**src/rtl/mux_scan_nto1_if.sv**
```systemverilog
// mux_scan_nto1_if: channel bus and registered result bus of the N:1 scanning mux
interface mux_scan_nto1_if #(
  parameter int CH = 4,
  parameter int W  = 8
) ();
  localparam int SW = $clog2(CH);
  logic            En;
  logic [1:0]      Mode;
  logic [SW-1:0]   Sel;
  logic [CH*W-1:0] Din;
  logic [CH-1:0]   Din_vld;
  logic [W-1:0]    Do;
  logic            Do_vld;
  logic [SW-1:0]   Do_ch;
  logic            Err;
  modport master (output En, Mode, Sel, Din, Din_vld, input Do, Do_vld, Do_ch, Err);
  modport slave  (input En, Mode, Sel, Din, Din_vld, output Do, Do_vld, Do_ch, Err);
endinterface

```
**src/rtl/mux_scan_nto1.sv**
```systemverilog
// mux_scan_nto1: registered CH:1 mux with direct, round-robin scan, priority and hold modes
module mux_scan_nto1 #(
  parameter int CH    = 4,
  parameter int W     = 8,
  parameter int DWELL = 4
) (
  input logic             Clk,
  input logic             Rst_n,
  mux_scan_nto1_if.slave  bus
);
  localparam int SW = $clog2(CH);
  localparam logic [SW-1:0] P_LAST = SW'(CH - 1);
  localparam logic [7:0]    D_LAST = 8'(DWELL - 1);
  typedef enum logic [1:0] {M_DIRECT, M_SCAN, M_PRIO, M_HOLD} mode_t;
  mode_t         r_prev, w_mode;
  logic [W-1:0]  r_do, w_do;
  logic          r_vld, w_vld;
  logic [SW-1:0] r_ch, w_ch;
  logic          r_err, w_err;
  logic [SW-1:0] r_ptr, w_ptr, w_ptr_n;
  logic [7:0]    r_dwell, w_dwell, w_dwell_n;
  logic          w_entry, w_last, w_sel_ok, w_pany;
  logic [SW-1:0] w_pk;
  logic [W-1:0]  w_data [CH];
  for (genvar g = 0; g < CH; g++) begin : g_ch
    assign w_data[g] = bus.Din[g*W +: W];
  end
  assign w_mode   = mode_t'(bus.Mode);
  // entering SCAN restarts at channel 0 with a full dwell, whatever ptr was left at
  assign w_entry  = (w_mode == M_SCAN) && (r_prev != M_SCAN);
  assign w_ptr    = w_entry ? '0 : r_ptr;
  assign w_dwell  = w_entry ? '0 : r_dwell;
  assign w_last   = w_dwell == D_LAST;
  assign w_sel_ok = 32'(bus.Sel) < CH;
  always_comb begin
    w_pk   = '0;
    w_pany = 1'b0;
    for (int k = CH - 1; k >= 0; k--)
      if (bus.Din_vld[k]) begin
        w_pk   = SW'(k);
        w_pany = 1'b1;
      end
  end
  always_comb begin
    w_do      = r_do;
    w_ch      = r_ch;
    w_vld     = 1'b0;
    w_err     = r_err;
    w_ptr_n   = r_ptr;
    w_dwell_n = r_dwell;
    if (bus.En)
      case (w_mode)
        M_DIRECT: begin
          w_err = !w_sel_ok;
          if (w_sel_ok) begin
            w_do  = w_data[bus.Sel];
            w_ch  = bus.Sel;
            w_vld = bus.Din_vld[bus.Sel];
          end
        end
        M_SCAN: begin
          w_do      = w_data[w_ptr];
          w_ch      = w_ptr;
          w_vld     = bus.Din_vld[w_ptr];
          w_err     = 1'b0;
          w_dwell_n = w_last ? '0 : w_dwell + 8'd1;
          w_ptr_n   = !w_last ? w_ptr : (w_ptr == P_LAST) ? '0 : w_ptr + 1'b1;
        end
        M_PRIO: begin
          w_err = 1'b0;
          w_vld = w_pany;
          if (w_pany) begin
            w_do = w_data[w_pk];
            w_ch = w_pk;
          end
        end
        default: ;
      endcase
  end
  always_ff @(posedge Clk)
    if (!Rst_n) begin
      r_do    <= '0;
      r_vld   <= 1'b0;
      r_ch    <= '0;
      r_err   <= 1'b0;
      r_ptr   <= '0;
      r_dwell <= '0;
      r_prev  <= M_HOLD;
    end else begin
      r_do    <= w_do;
      r_vld   <= w_vld;
      r_ch    <= w_ch;
      r_err   <= w_err;
      r_ptr   <= w_ptr_n;
      r_dwell <= w_dwell_n;
      r_prev  <= w_mode;
    end
  assign bus.Do     = r_do;
  assign bus.Do_vld = r_vld;
  assign bus.Do_ch  = r_ch;
  assign bus.Err    = r_err;
endmodule

```
**src/flat_wrapper.sv**
```systemverilog
// flat-port wrapper written by rule: the top's interface ports become plain ports
module mux_scan_nto1_flat 
#(
  parameter int CH    = 4,
  parameter int W     = 8,
  parameter int DWELL = 4
)
  (Clk, Rst_n, bus_En, bus_Mode, bus_Sel, bus_Din, bus_Din_vld, bus_Do, bus_Do_vld, bus_Do_ch, bus_Err);
  mux_scan_nto1_if #(.CH(CH), .W(W)) bus_i ();
  input logic Clk;
  input logic Rst_n;
  input wire logic [$bits(bus_i.En)-1:0] bus_En;
  input wire logic [$bits(bus_i.Mode)-1:0] bus_Mode;
  input wire logic [$bits(bus_i.Sel)-1:0] bus_Sel;
  input wire logic [$bits(bus_i.Din)-1:0] bus_Din;
  input wire logic [$bits(bus_i.Din_vld)-1:0] bus_Din_vld;
  output wire logic [$bits(bus_i.Do)-1:0] bus_Do;
  output wire logic [$bits(bus_i.Do_vld)-1:0] bus_Do_vld;
  output wire logic [$bits(bus_i.Do_ch)-1:0] bus_Do_ch;
  output wire logic [$bits(bus_i.Err)-1:0] bus_Err;
  assign bus_i.En = bus_En;
  assign bus_i.Mode = bus_Mode;
  assign bus_i.Sel = bus_Sel;
  assign bus_i.Din = bus_Din;
  assign bus_i.Din_vld = bus_Din_vld;
  assign bus_Do = bus_i.Do;
  assign bus_Do_vld = bus_i.Do_vld;
  assign bus_Do_ch = bus_i.Do_ch;
  assign bus_Err = bus_i.Err;
  mux_scan_nto1 #(.CH(CH), .W(W), .DWELL(DWELL)) u_core (.Clk(Clk), .Rst_n(Rst_n), .bus(bus_i));
endmodule
```
**config.mk**
```make
export PLATFORM = ihp-sg13g2
export DESIGN_NAME = mux_scan_nto1_flat
export DESIGN_NICKNAME = d
export VERILOG_FILES = /design/src/rtl/mux_scan_nto1_if.sv /design/src/rtl/mux_scan_nto1.sv /design/src/flat_wrapper.sv
export SDC_FILE = /design/constraint.sdc
export NUM_CORES = 1
export LEC_CHECK = 0
export ABC_AREA = 1
export CORE_ASPECT_RATIO = 0.75
export CORE_MARGIN = 24
export CORE_UTILIZATION = 54
export CTS_CLUSTER_SIZE = 6
export DETAILED_ROUTE_END_ITERATION = 16
export DONT_BUFFER_PORTS = 1
export GPL_TIMING_DRIVEN = 1
export HOLD_SLACK_MARGIN = 0.02
export PLACE_DENSITY = 0.67
export SKIP_CTS_REPAIR_TIMING = 1
export SLEW_MARGIN = 15
export SYNTH_ARGS = -nofsm -noshare
export SYNTH_HDL_FRONTEND = slang
export SYNTH_SLANG_ARGS = --single-unit
```
**constraint.sdc**
```tcl
create_clock -name Clk -period 2.8 [get_ports Clk]
set_clock_uncertainty 0.2 [all_clocks]
set_input_delay 0.28 -clock Clk [delete_from_list [all_inputs] [get_ports Clk]]
set_output_delay 0.28 -clock Clk [all_outputs]
set_load 0.005 [all_outputs]
```
==> impl_metrics.yaml, run 1 <==
cells_and_area:
  diodes: 0
  nNetsFinal: 492
  layout_commonest_cell: "nand2_1"
  syn_to_final_growth_pct: 6.67
  fin_util_pct: 61.6
  drive_above_1_share_pct: 4.46
  final_area_um2: 4530
  layout_common_cells: "nand2_1, inv_1, a21oi_1, nand3_1, o21ai_1"
grt:
  overflow: 0
  grt_use_total_pct: 7.71
  grt_antenna_before_repair: 0
  grt_pass1_vias: 2614
  grt_pass1_wl_um: 16700
  grt_start_max_net_pins: 18
setup_path:
  worstPathArrival_ns: 1.67
  worstSetupPathType: "in -> reg"
  startpoint: "bus_Mode[0]"
  end_kind: "flop"
  startpoint_type: "input pin"
  crit_path_max_fanout: 7
  reg2reg_from: "u_core.r_prev[1]"
  required_ns: 2.66
sta:
  period_share_pct: 64.8
  setup_viol: 0
  worst_pin_slew_ns: 0.273
  maxSlewViolCount: 0
  relSlewSlack_pct: 89.1
  drv_fanout: 1
  rsz0062_at_grt: "false"
  setup_tns_ns: 0
  min_period_ns: 1.81
  hold_viol: 0
  max_freq_mhz: 551
routing:
  routed_wl_um: 10400
  routedWlPerCell_um: 23.2
  ant_nets: 0
  drt_iter0_drc: 189
  drc: 0
  routed_via_density: 5.79
  vias: 2594
  dr.pass1.iters: 4
job:
  maxCapViolations: 0
synthesis:
  synthCells: 413
  ys_types: 25
  synth_area_per_cell_um2: 10.3
  synth_ff_type: "dfrbpq_1"
  netlist_area_um2: 4240
  yosysWarnings: 1
  synth_top_area_cell: "dfrbpq_1"
  synth_top_area_share_pct: 26.6
  synth_area_leaders: "dfrbpq_1, nand2_1, a21oi_1, nand3_1, inv_1"
  synth_seq_area_share_pct: 26.6
  yosys_register_bits: 23
pwr:
  powerDensity_nw_per_um2: 165
  ir_drop_mv: 1.68
  cellLeakagePower_nw: 184
  total_power_mw: 0.748
clock_tree:
  clkTransAtPathRegs_ns: 0.04
  clock_path_buffers: 2
  cts_tree: "built"
  numCtsBuffers: 5
  cts_max_level: 2
  clock_latency_ns: 0.19
  cts-root-buf: "buf_4"
  cts_sinks: 23
status:
  outcome: "finished with violations"
  violations: "max-fanout violations"
floorplanning:
  core_region_area_um2: 7340
  num_rows: 19
  die_area_um2: 18800
  io-pin-count: 55
  start_util_pct: 57.8
  dieHeight_um: 125
  n_tap_cell: 0
  die-width_um: 150
placed_design:
  dpl_cell_area_um2: 4400
  port_buffers: 0
  place_hpwl_um: 8390
  gp_congestion: 0.492
worst_hold_path:
  min_path_type: "in -> reg"
  min_from: "bus_Sel[1]"
cell usage after synthesis (2+ instances only):
| library cell | number |
|---|---|
| nand2_1 | 105 |
| inv_1 | 58 |
| a21oi_1 | 57 |
| nand3_1 | 49 |
| o21ai_1 | 32 |
| dfrbpq_1 | 23 |
| nor2_1 | 23 |
| nor2b_1 | 18 |
| buf_1 | 12 |
| nand2_2 | 6 |
| buf_2 | 5 |
| inv_2 | 5 |
| nor3_1 | 5 |
| nand2b_1 | 3 |
| nor2_2 | 2 |
registers in the layout, summed over array words and instances, names as in the netlist:
| name | cells |
|---|---|
| u_core.bus.Do_ch | 2 |
| u_core.bus.Do_vld | 1 |
| u_core.r_dwell | 8 |
| u_core.r_ptr | 2 |
| u_core.r_prev | 2 |
| u_core.bus.Do | 8 |
critical path, stage by stage:
cell           delay, ns
dlygate4sd3_1       0.37
inv_2               0.05
nor2_2              0.06
nand2_2             0.07
buf_1               0.17
nand3_1             0.18
nor3_2              0.17
nand2_1             0.12
nor2b_1             0.08
nor2b_1             0.05
nor3_1              0.07
final cells by class:
class                           count  area (µm²)
Timing Repair Buffer               26         216
Clock buffer                        5        72.6
Fill cell                         445        2820
Sequential cell                    23        1130
Clock inverter                      1        5.44
Multi-Input combinational cell    306        2580
Inverter                           63         352
Tie cell                           24         174
power by group:
group	switching, mW	total [mW]	internal [mW]
combinational	0.0940	0.144	0.0497
sequential	0.00788	0.468	0.460
clock	0.0693	0.136	0.0669
total	0.171	0.748	0.577
final timing paths:
path,slack (ns),cells after the start,to
setup / recovery,0.99,11,u_core.r_dwell[7]
hold / removal,0.04,2,u_core.bus.Do_ch[1]
setup reg to reg,1.26,10,u_core.r_dwell[7]
hold reg to reg,0.12,2,u_core.r_dwell[1]
metrics by stage:
stage,instances,setup slack (ns),hold WS [ns]
2_1_floorplan,435,1.49,0.0851
3_3_place_gp,439,1.01,0.0998
3_5_place_dp,439,0.983,0.107
4_1_cts,445,1.18,-0.0398
5_1_grt,448,0.834,0.0425
6_report,448,0.986,0.0376
layer usage:
layer	wire length [µm]	track usage, %	up-vias
Metal1	-	-	1380
Metal2	4820	17.3	1146
Metal3	5190	13.7	68
Metal4	370	0.168	0
Metal5	0	0	-
cells by family after synthesis:
| group | Yosys count | synth area share [%] |
|---|---|---|
| flops | 23 | 26.6 |
| simple gates | 216 | 41.5 |
| buf+inv | 82 | 12.3 |
| other cells | 2 | 0.342 |
| compound gates | 90 | 19.3 |
(Power assumes the default switching activity.)
==> run 2: changes to the inputs <==
==> constraint.sdc (replaced) <==
create_clock -name Clk -period 1.8 [get_ports Clk]
set_clock_uncertainty 0.2 [all_clocks]
set_input_delay 0.18 -clock Clk [delete_from_list [all_inputs] [get_ports Clk]]
set_output_delay 0.18 -clock Clk [all_outputs]
set_load 0.005 [all_outputs]
==> run 2 against run 1 <==
  * The run still ends with max-fanout violations unresolved
  * Sequential power grew 56%
  * Power grew 56%
  * Utilization grew 0.86 points
  * Non-clock buffer count grew 6
  * Sequential share of layout area shrank 0.34 points
  * First-iteration DRC count grew 4.8%
  * Clock power grew 52%
  * Wire length shrank 2.1%
  * Critical path depth grew 2
  * Via count grew 3.9%
  * Combinational power grew 60%
  * Worst setup slack lost 0.80 ns
==> impl_metrics.yaml, run 2 (same netlist as run 1, synthesis figures left out) <==
sta:
  period_share_pct: 89.4
  hold_viol: 0
  drv_fanout: 1
  finalHoldWorstSlack_ns: 0.0169
  maxSlewViolCount: 0
  min_period_ns: 1.61
  rsz0062_at_grt: "false"
  worst_pin_slew_ns: 0.274
  relSlewSlack_pct: 89.1
  setup_tns_ns: 0
  max_freq_mhz: 621
  setup_viol: 0
grt:
  grt_pass1_wl_um: 16300
  grt_pass1_vias: 2682
  busiest_layer: "Metal2"
  gr-usage-metal4_pct: 0
  overflow: 0
  grt_start_max_net_pins: 18
  grt_use_total_pct: 7.53
  grt_antenna_before_repair: 0
  use_metal3_pct: 13.5
  grt_use_metal2_pct: 16.9
cells_and_area:
  syn_to_final_growth_pct: 8.17
  nNetsFinal: 498
  drive_above_1_share_pct: 4.63
  n_fill_cell: 443
  diodes: 0
  layout_commonest_cell: "nand2_1"
  layout_common_cells: "nand2_1, inv_1, a21oi_1, nand3_1, o21ai_1"
clock_tree:
  clkTransAtPathRegs_ns: 0.04
  clock_latency_ns: 0.19
  cts_tree: "built"
  clock_path_buffers: 2
  cts_max_level: 2
  numCtsBuffers: 5
  cts_sinks: 23
  cts-root-buf: "buf_4"
worst_hold_path:
  min_path_type: "in -> reg"
setup_path:
  required_ns: 1.67
  slowest_stage: "dlygate4sd3_1"
  end_kind: "flop"
  cp_common_cell: "nand2_1"
  worstPathArrival_ns: 1.48
  cpPeakStageDelay_ns: 0.37
  crit_path_max_fanout: 8
  startpoint_type: "input pin"
  crit_family: "simple AND/OR/NAND/NOR gates"
  crit_buf_inv: 3
  worstSetupPathType: "in -> reg"
  crit_chain: "dlygate4sd3_1 -> inv_2 -> nor2_2 -> nand2_2 -> nand2_2 -> buf_1 -> nor2_1 -> o21ai_1 -> nand2_1 -> nand2_1 -> nand2_1 -> nor2b_1 -> nor2b_1"
placed_design:
  gp_congestion: 0.480
  place_hpwl_um: 8580
  port_buffers: 0
routing:
  ant_nets: 0
  drc: 0
  vias: 2694
  routedWlPerCell_um: 22.4
  dr.pass1.iters: 6
  routed_wl_um: 10200
  drt_iter0_drc: 198
  routed_via_density: 5.93
pwr:
  total_power_mw: 1.17
  cellLeakagePower_nw: 182
  ir_drop_mv: 2.53
  powerDensity_nw_per_um2: 254
floorplanning:
  die-width_um: 150
  die_area_um2: 18800
  core_region_area_um2: 7340
  io-pin-count: 55
  num_rows: 19
  dieHeight_um: 125
  start_util_pct: 57.8
  n_tap_cell: 0
status:
  outcome: "finished with violations"
  violations: "max-fanout violations"
job:
  maxCapViolations: 0
==> run 2: cell count changes in the layout (fill, tap and decap cells not counted) <==
| cell | before | now |
|---|---|---|
| buf_1 | 23 | 26 |
| buf_2 | 0 | 1 |
| dlygate4sd3_1 | 3 | 5 |
==> run 2: routing by layer <==
metal   part of all wire [%]  wire, µm
Metal5                     0         0
Metal4                   4.2       425
Metal3                    50      5120
Metal2                    45      4610
==> run 2: worst min-delay path, delay by kind of cell <==
family / cells / cell delay [ns]
AO/OA/AOI/OAI: 2 / 0.10
buffers and inverters: 1 / 0.06
AND/OR/NAND/NOR: 1 / 0.04
==> run 2: final cells by class <==
cell class	instances	area [µm²]	share of cell area [%]
clock buffer	5	72.6	1.58
clock inverter	1	5.44	0.119
inverter	63	352	7.67
multi-input combinational	306	2580	56.2
sequential	23	1130	24.6
tie	24	174	3.80
timing repair buffer	32	279	6.09
==> run 2: through the flow <==
| step | cell area, µm² | worst slack [ns] | cells | util, % |
|---|---|---|---|---|
| 6_report | 4590 | 0.190 | 454 | 62.5 |
| 5_1_grt | 4590 | 0.0769 | 454 | 62.5 |
| 4_1_cts | 4510 | 0.393 | 449 | 61.4 |
| 3_5_place_dp | 4430 | 0.283 | 443 | 60.3 |
| 3_3_place_gp | 4430 | 0.300 | 443 | 60.3 |
| 2_1_floorplan | 4400 | 0.591 | 435 | - |
==> run 2: final timing paths <==
| check | from | slack [ns] | cells past startpoint | to |
|---|---|---|---|---|
| worst max-delay path | bus_Mode[0] | 0.19 | 13 | u_core.bus.Do[6] |
| worst min register to register | u_core.r_dwell[1] | 0.12 | 2 | u_core.r_dwell[1] |
| worst min-delay path | bus_En | 0.02 | 4 | u_core.bus.Do_vld |
| worst max register to register | u_core.r_prev[1] | 0.37 | 10 | u_core.r_dwell[7] |
==> run 2: report_power, final <==
part	switching [mW]	internal, mW	total, mW
Clock	0.103	0.104	0.207
Sequential	0.0120	0.716	0.728
Combinational	0.149	0.0813	0.230
Total	0.264	0.901	1.17
==> run 3: changes to the inputs <==
--- a/config.mk
+++ b/config.mk
@@ -8,13 +8,13 @@
 export ABC_AREA = 1
 export CORE_ASPECT_RATIO = 0.75
 export CORE_MARGIN = 24
-export CORE_UTILIZATION = 54
+export CORE_UTILIZATION = 55
 export CTS_CLUSTER_SIZE = 6
 export DETAILED_ROUTE_END_ITERATION = 16
 export DONT_BUFFER_PORTS = 1
 export GPL_TIMING_DRIVEN = 1
 export HOLD_SLACK_MARGIN = 0.02
-export PLACE_DENSITY = 0.67
+export PLACE_DENSITY = 0.68
 export SKIP_CTS_REPAIR_TIMING = 1
 export SLEW_MARGIN = 15
 export SYNTH_ARGS = -nofsm -noshare
==> constraint.sdc (replaced) <==
create_clock -name Clk -period 1.6 [get_ports Clk]
set_clock_uncertainty 0.2 [all_clocks]
set_input_delay 0.16 -clock Clk [delete_from_list [all_inputs] [get_ports Clk]]
set_output_delay 0.16 -clock Clk [all_outputs]
set_load 0.005 [all_outputs]
==> run 3 against run 2 <==
  * The flow still finishes with violations (max-fanout violations)
  * Final area grew 0.83%
  * Critical path type is now reg -> reg
  * Sequential share of layout area decreased by 0.20 points
  * First-iteration DRC count is 17% lower
  * Flip-flop and latch count unchanged
  * Clock power up 15%
  * Power rose by 13%
  * Combinational power grew 14%
  * Largest cell class unchanged
  * Die area down 1.2%
  * Hold slack improved by 0.012 ns
==> impl_metrics.yaml, run 3 (same netlist as run 1, synthesis figures left out) <==
setup_path:
  startpoint: "u_core.r_prev[1]"
  crit_path_max_fanout: 7
  crit_family: "simple AND/OR/NAND/NOR gates"
  r2r_slack_ns: 0.19
  required_ns: 1.46
  crit_buf_inv: 2
  crit_chain: "inv_1 -> nand2_1 -> nand2_2 -> buf_2 -> nand3_1 -> nor3_2 -> nand2_1 -> nor2b_1 -> nor2b_1 -> nor3_1"
  cpPeakStageDelay_ns: 0.17
  worstPathArrival_ns: 1.27
  worstSetupPathType: "reg -> reg"
  reg2reg_to: "u_core.r_dwell[7]"
  end_kind: "flop"
  reg2reg_depth: 10
  startpoint_type: "flop"
  slowest_stage: "dfrbpq_1"
  reg2reg_from: "u_core.r_prev[1]"
floorplanning:
  dieHeight_um: 124
  start_util_pct: 58.3
  die_area_um2: 18500
  core_region_area_um2: 7270
  io-pin-count: 55
  num_rows: 19
  die-width_um: 149
  n_tap_cell: 0
pwr:
  powerDensity_nw_per_um2: 286
  pwr-share-comb_pct: 19.9
  p_sw_share_pct: 23.0
  p_switching_mw: 0.304
  p_clk_share_pct: 18.1
  pwr-share-seq_pct: 62.0
  ir_drop_mv: 3.81
  cellLeakagePower_nw: 173
  intPower_mw: 1.02
placed_design:
  gp_congestion: 0.497
  place_hpwl_um: 8290
  dpl_cell_area_um2: 4450
  port_buffers: 0
routing:
  ant_nets: 0
  vias: 2608
  dr_wl_metal3_um: 5080
  drt_iter0_drc: 164
  drc: 0
  dr.pass1.iters: 4
  routed_wl_um: 10200
  routed_via_density: 5.71
  wl_metal2_um: 4850
  routedWlPerCell_um: 22.4
  dr_wl_metal4_um: 300
sta:
  setup_viol: 0
  hold_viol: 0
  drv_fanout: 1
  max_freq_mhz: 707
  setup_tns_ns: 0
  maxSlewViolCount: 0
  relSlewSlack_pct: 88.9
  period_share_pct: 88.4
  min_period_ns: 1.41
  worst_pin_slew_ns: 0.278
  rsz0062_at_grt: "false"
cells_and_area:
  layout_commonest_cell: "nand2_1"
  syn_to_final_growth_pct: 9.07
  nNetsFinal: 501
  layout_common_cells: "nand2_1, inv_1, a21oi_1, nand3_1, o21ai_1"
  final_area_um2: 4630
  diodes: 0
  drive_above_1_share_pct: 5.47
  n_fill_cell: 458
status:
  outcome: "finished with violations"
  violations: "max-fanout violations"
clock_tree:
  cts_max_level: 2
  cts_sinks: 23
  clock_latency_ns: 0.19
  clkTransAtPathRegs_ns: 0.04
  clock_path_buffers: 2
  numCtsBuffers: 5
  cts-root-buf: "buf_4"
  cts_tree: "built"
job:
  maxCapViolations: 0
grt:
  grt_antenna_before_repair: 0
  grt_use_total_pct: 7.49
  grt_pass1_wl_um: 16200
  overflow: 0
  grt_pass1_vias: 2572
  grt_start_max_net_pins: 18
worst_hold_path:
  min_from: "bus_Din_vld[1]"
  min_path_cells: 4
  min_path_type: "in -> reg"
  min_to: "u_core.bus.Do_vld"
-- run 3: cell count changes in the layout (fill, tap and decap cells not counted), sizes merged --
| cell | previous run | this run |
|---|---|---|
| dlygate4sd3 | 5 | 6 |
| buf | 32 | 34 |
-- run 3: through the flow --
stage               setup WS (ns)  hold WS (ns)  std cells  util, %  power, mW
CTS                         0.200        -0.153        451     62.3       1.31
global placement            0.260        0.0498        445     61.2       1.07
floorplan                   0.411        0.0456        435        -       1.02
finish                      0.186        0.0290        457     63.6       1.32
detailed placement          0.209        0.0436        445     61.2       1.07
global route               0.0581        0.0371        457     63.6       1.39
-- run 3: worst max path at each step --
stage	to	slack [ns]	depth (start not counted)
2_1_floorplan	u_core.bus.Do[5]	0.41	11
3_3_place_gp	u_core.bus.Do[5]	0.26	12
3_5_place_dp	u_core.r_ptr[1]	0.21	10
4_1_cts	u_core.r_ptr[1]	0.20	10
5_1_grt	u_core.r_dwell[7]	0.06	10
6_report	u_core.r_dwell[7]	0.19	10
-- run 3: per-layer routing --
| layer | up-vias | GRT usage [%] | share of wire (%) |
|---|---|---|---|
| Metal5 | - | 0 | 0 |
| Metal1 | 1399 | - | - |
| Metal4 | 0 | 0.0726 | 2.9 |
| Metal2 | 1135 | 16.9 | 47 |
| Metal3 | 74 | 13.3 | 50 |
-- run 3: cell type report --
cell class	count	area [µm²]	area share, %
Tie cell	24	174	3.76
Inverter	63	352	7.61
Sequential cell	23	1130	24.4
Clock inverter	1	5.44	0.118
Clock buffer	5	72.6	1.57
Timing Repair Buffer	35	318	6.86
Multi-Input combinational cell	306	2580	55.7
-- run 3: power groups by stage --
| stage | Sequential [mW] | Clock [mW] | Combinational [mW] |
|---|---|---|---|
| after CTS | 0.820 | 0.243 | 0.246 |
| after detailed placement | 0.830 | 0 | 0.245 |
| after global routing | 0.822 | 0.267 | 0.297 |
| final | 0.819 | 0.239 | 0.263 |
| after floorplan | 0.822 | 0 | 0.195 |
| after global placement | 0.829 | 0 | 0.243 |
-- run 3: worst register-to-register path, delay by kind of cell (launching register included) --
kind          cells  stage delay, ns
simple gates      8            0.76
flops             1            0.17
buf+inv           2            0.16
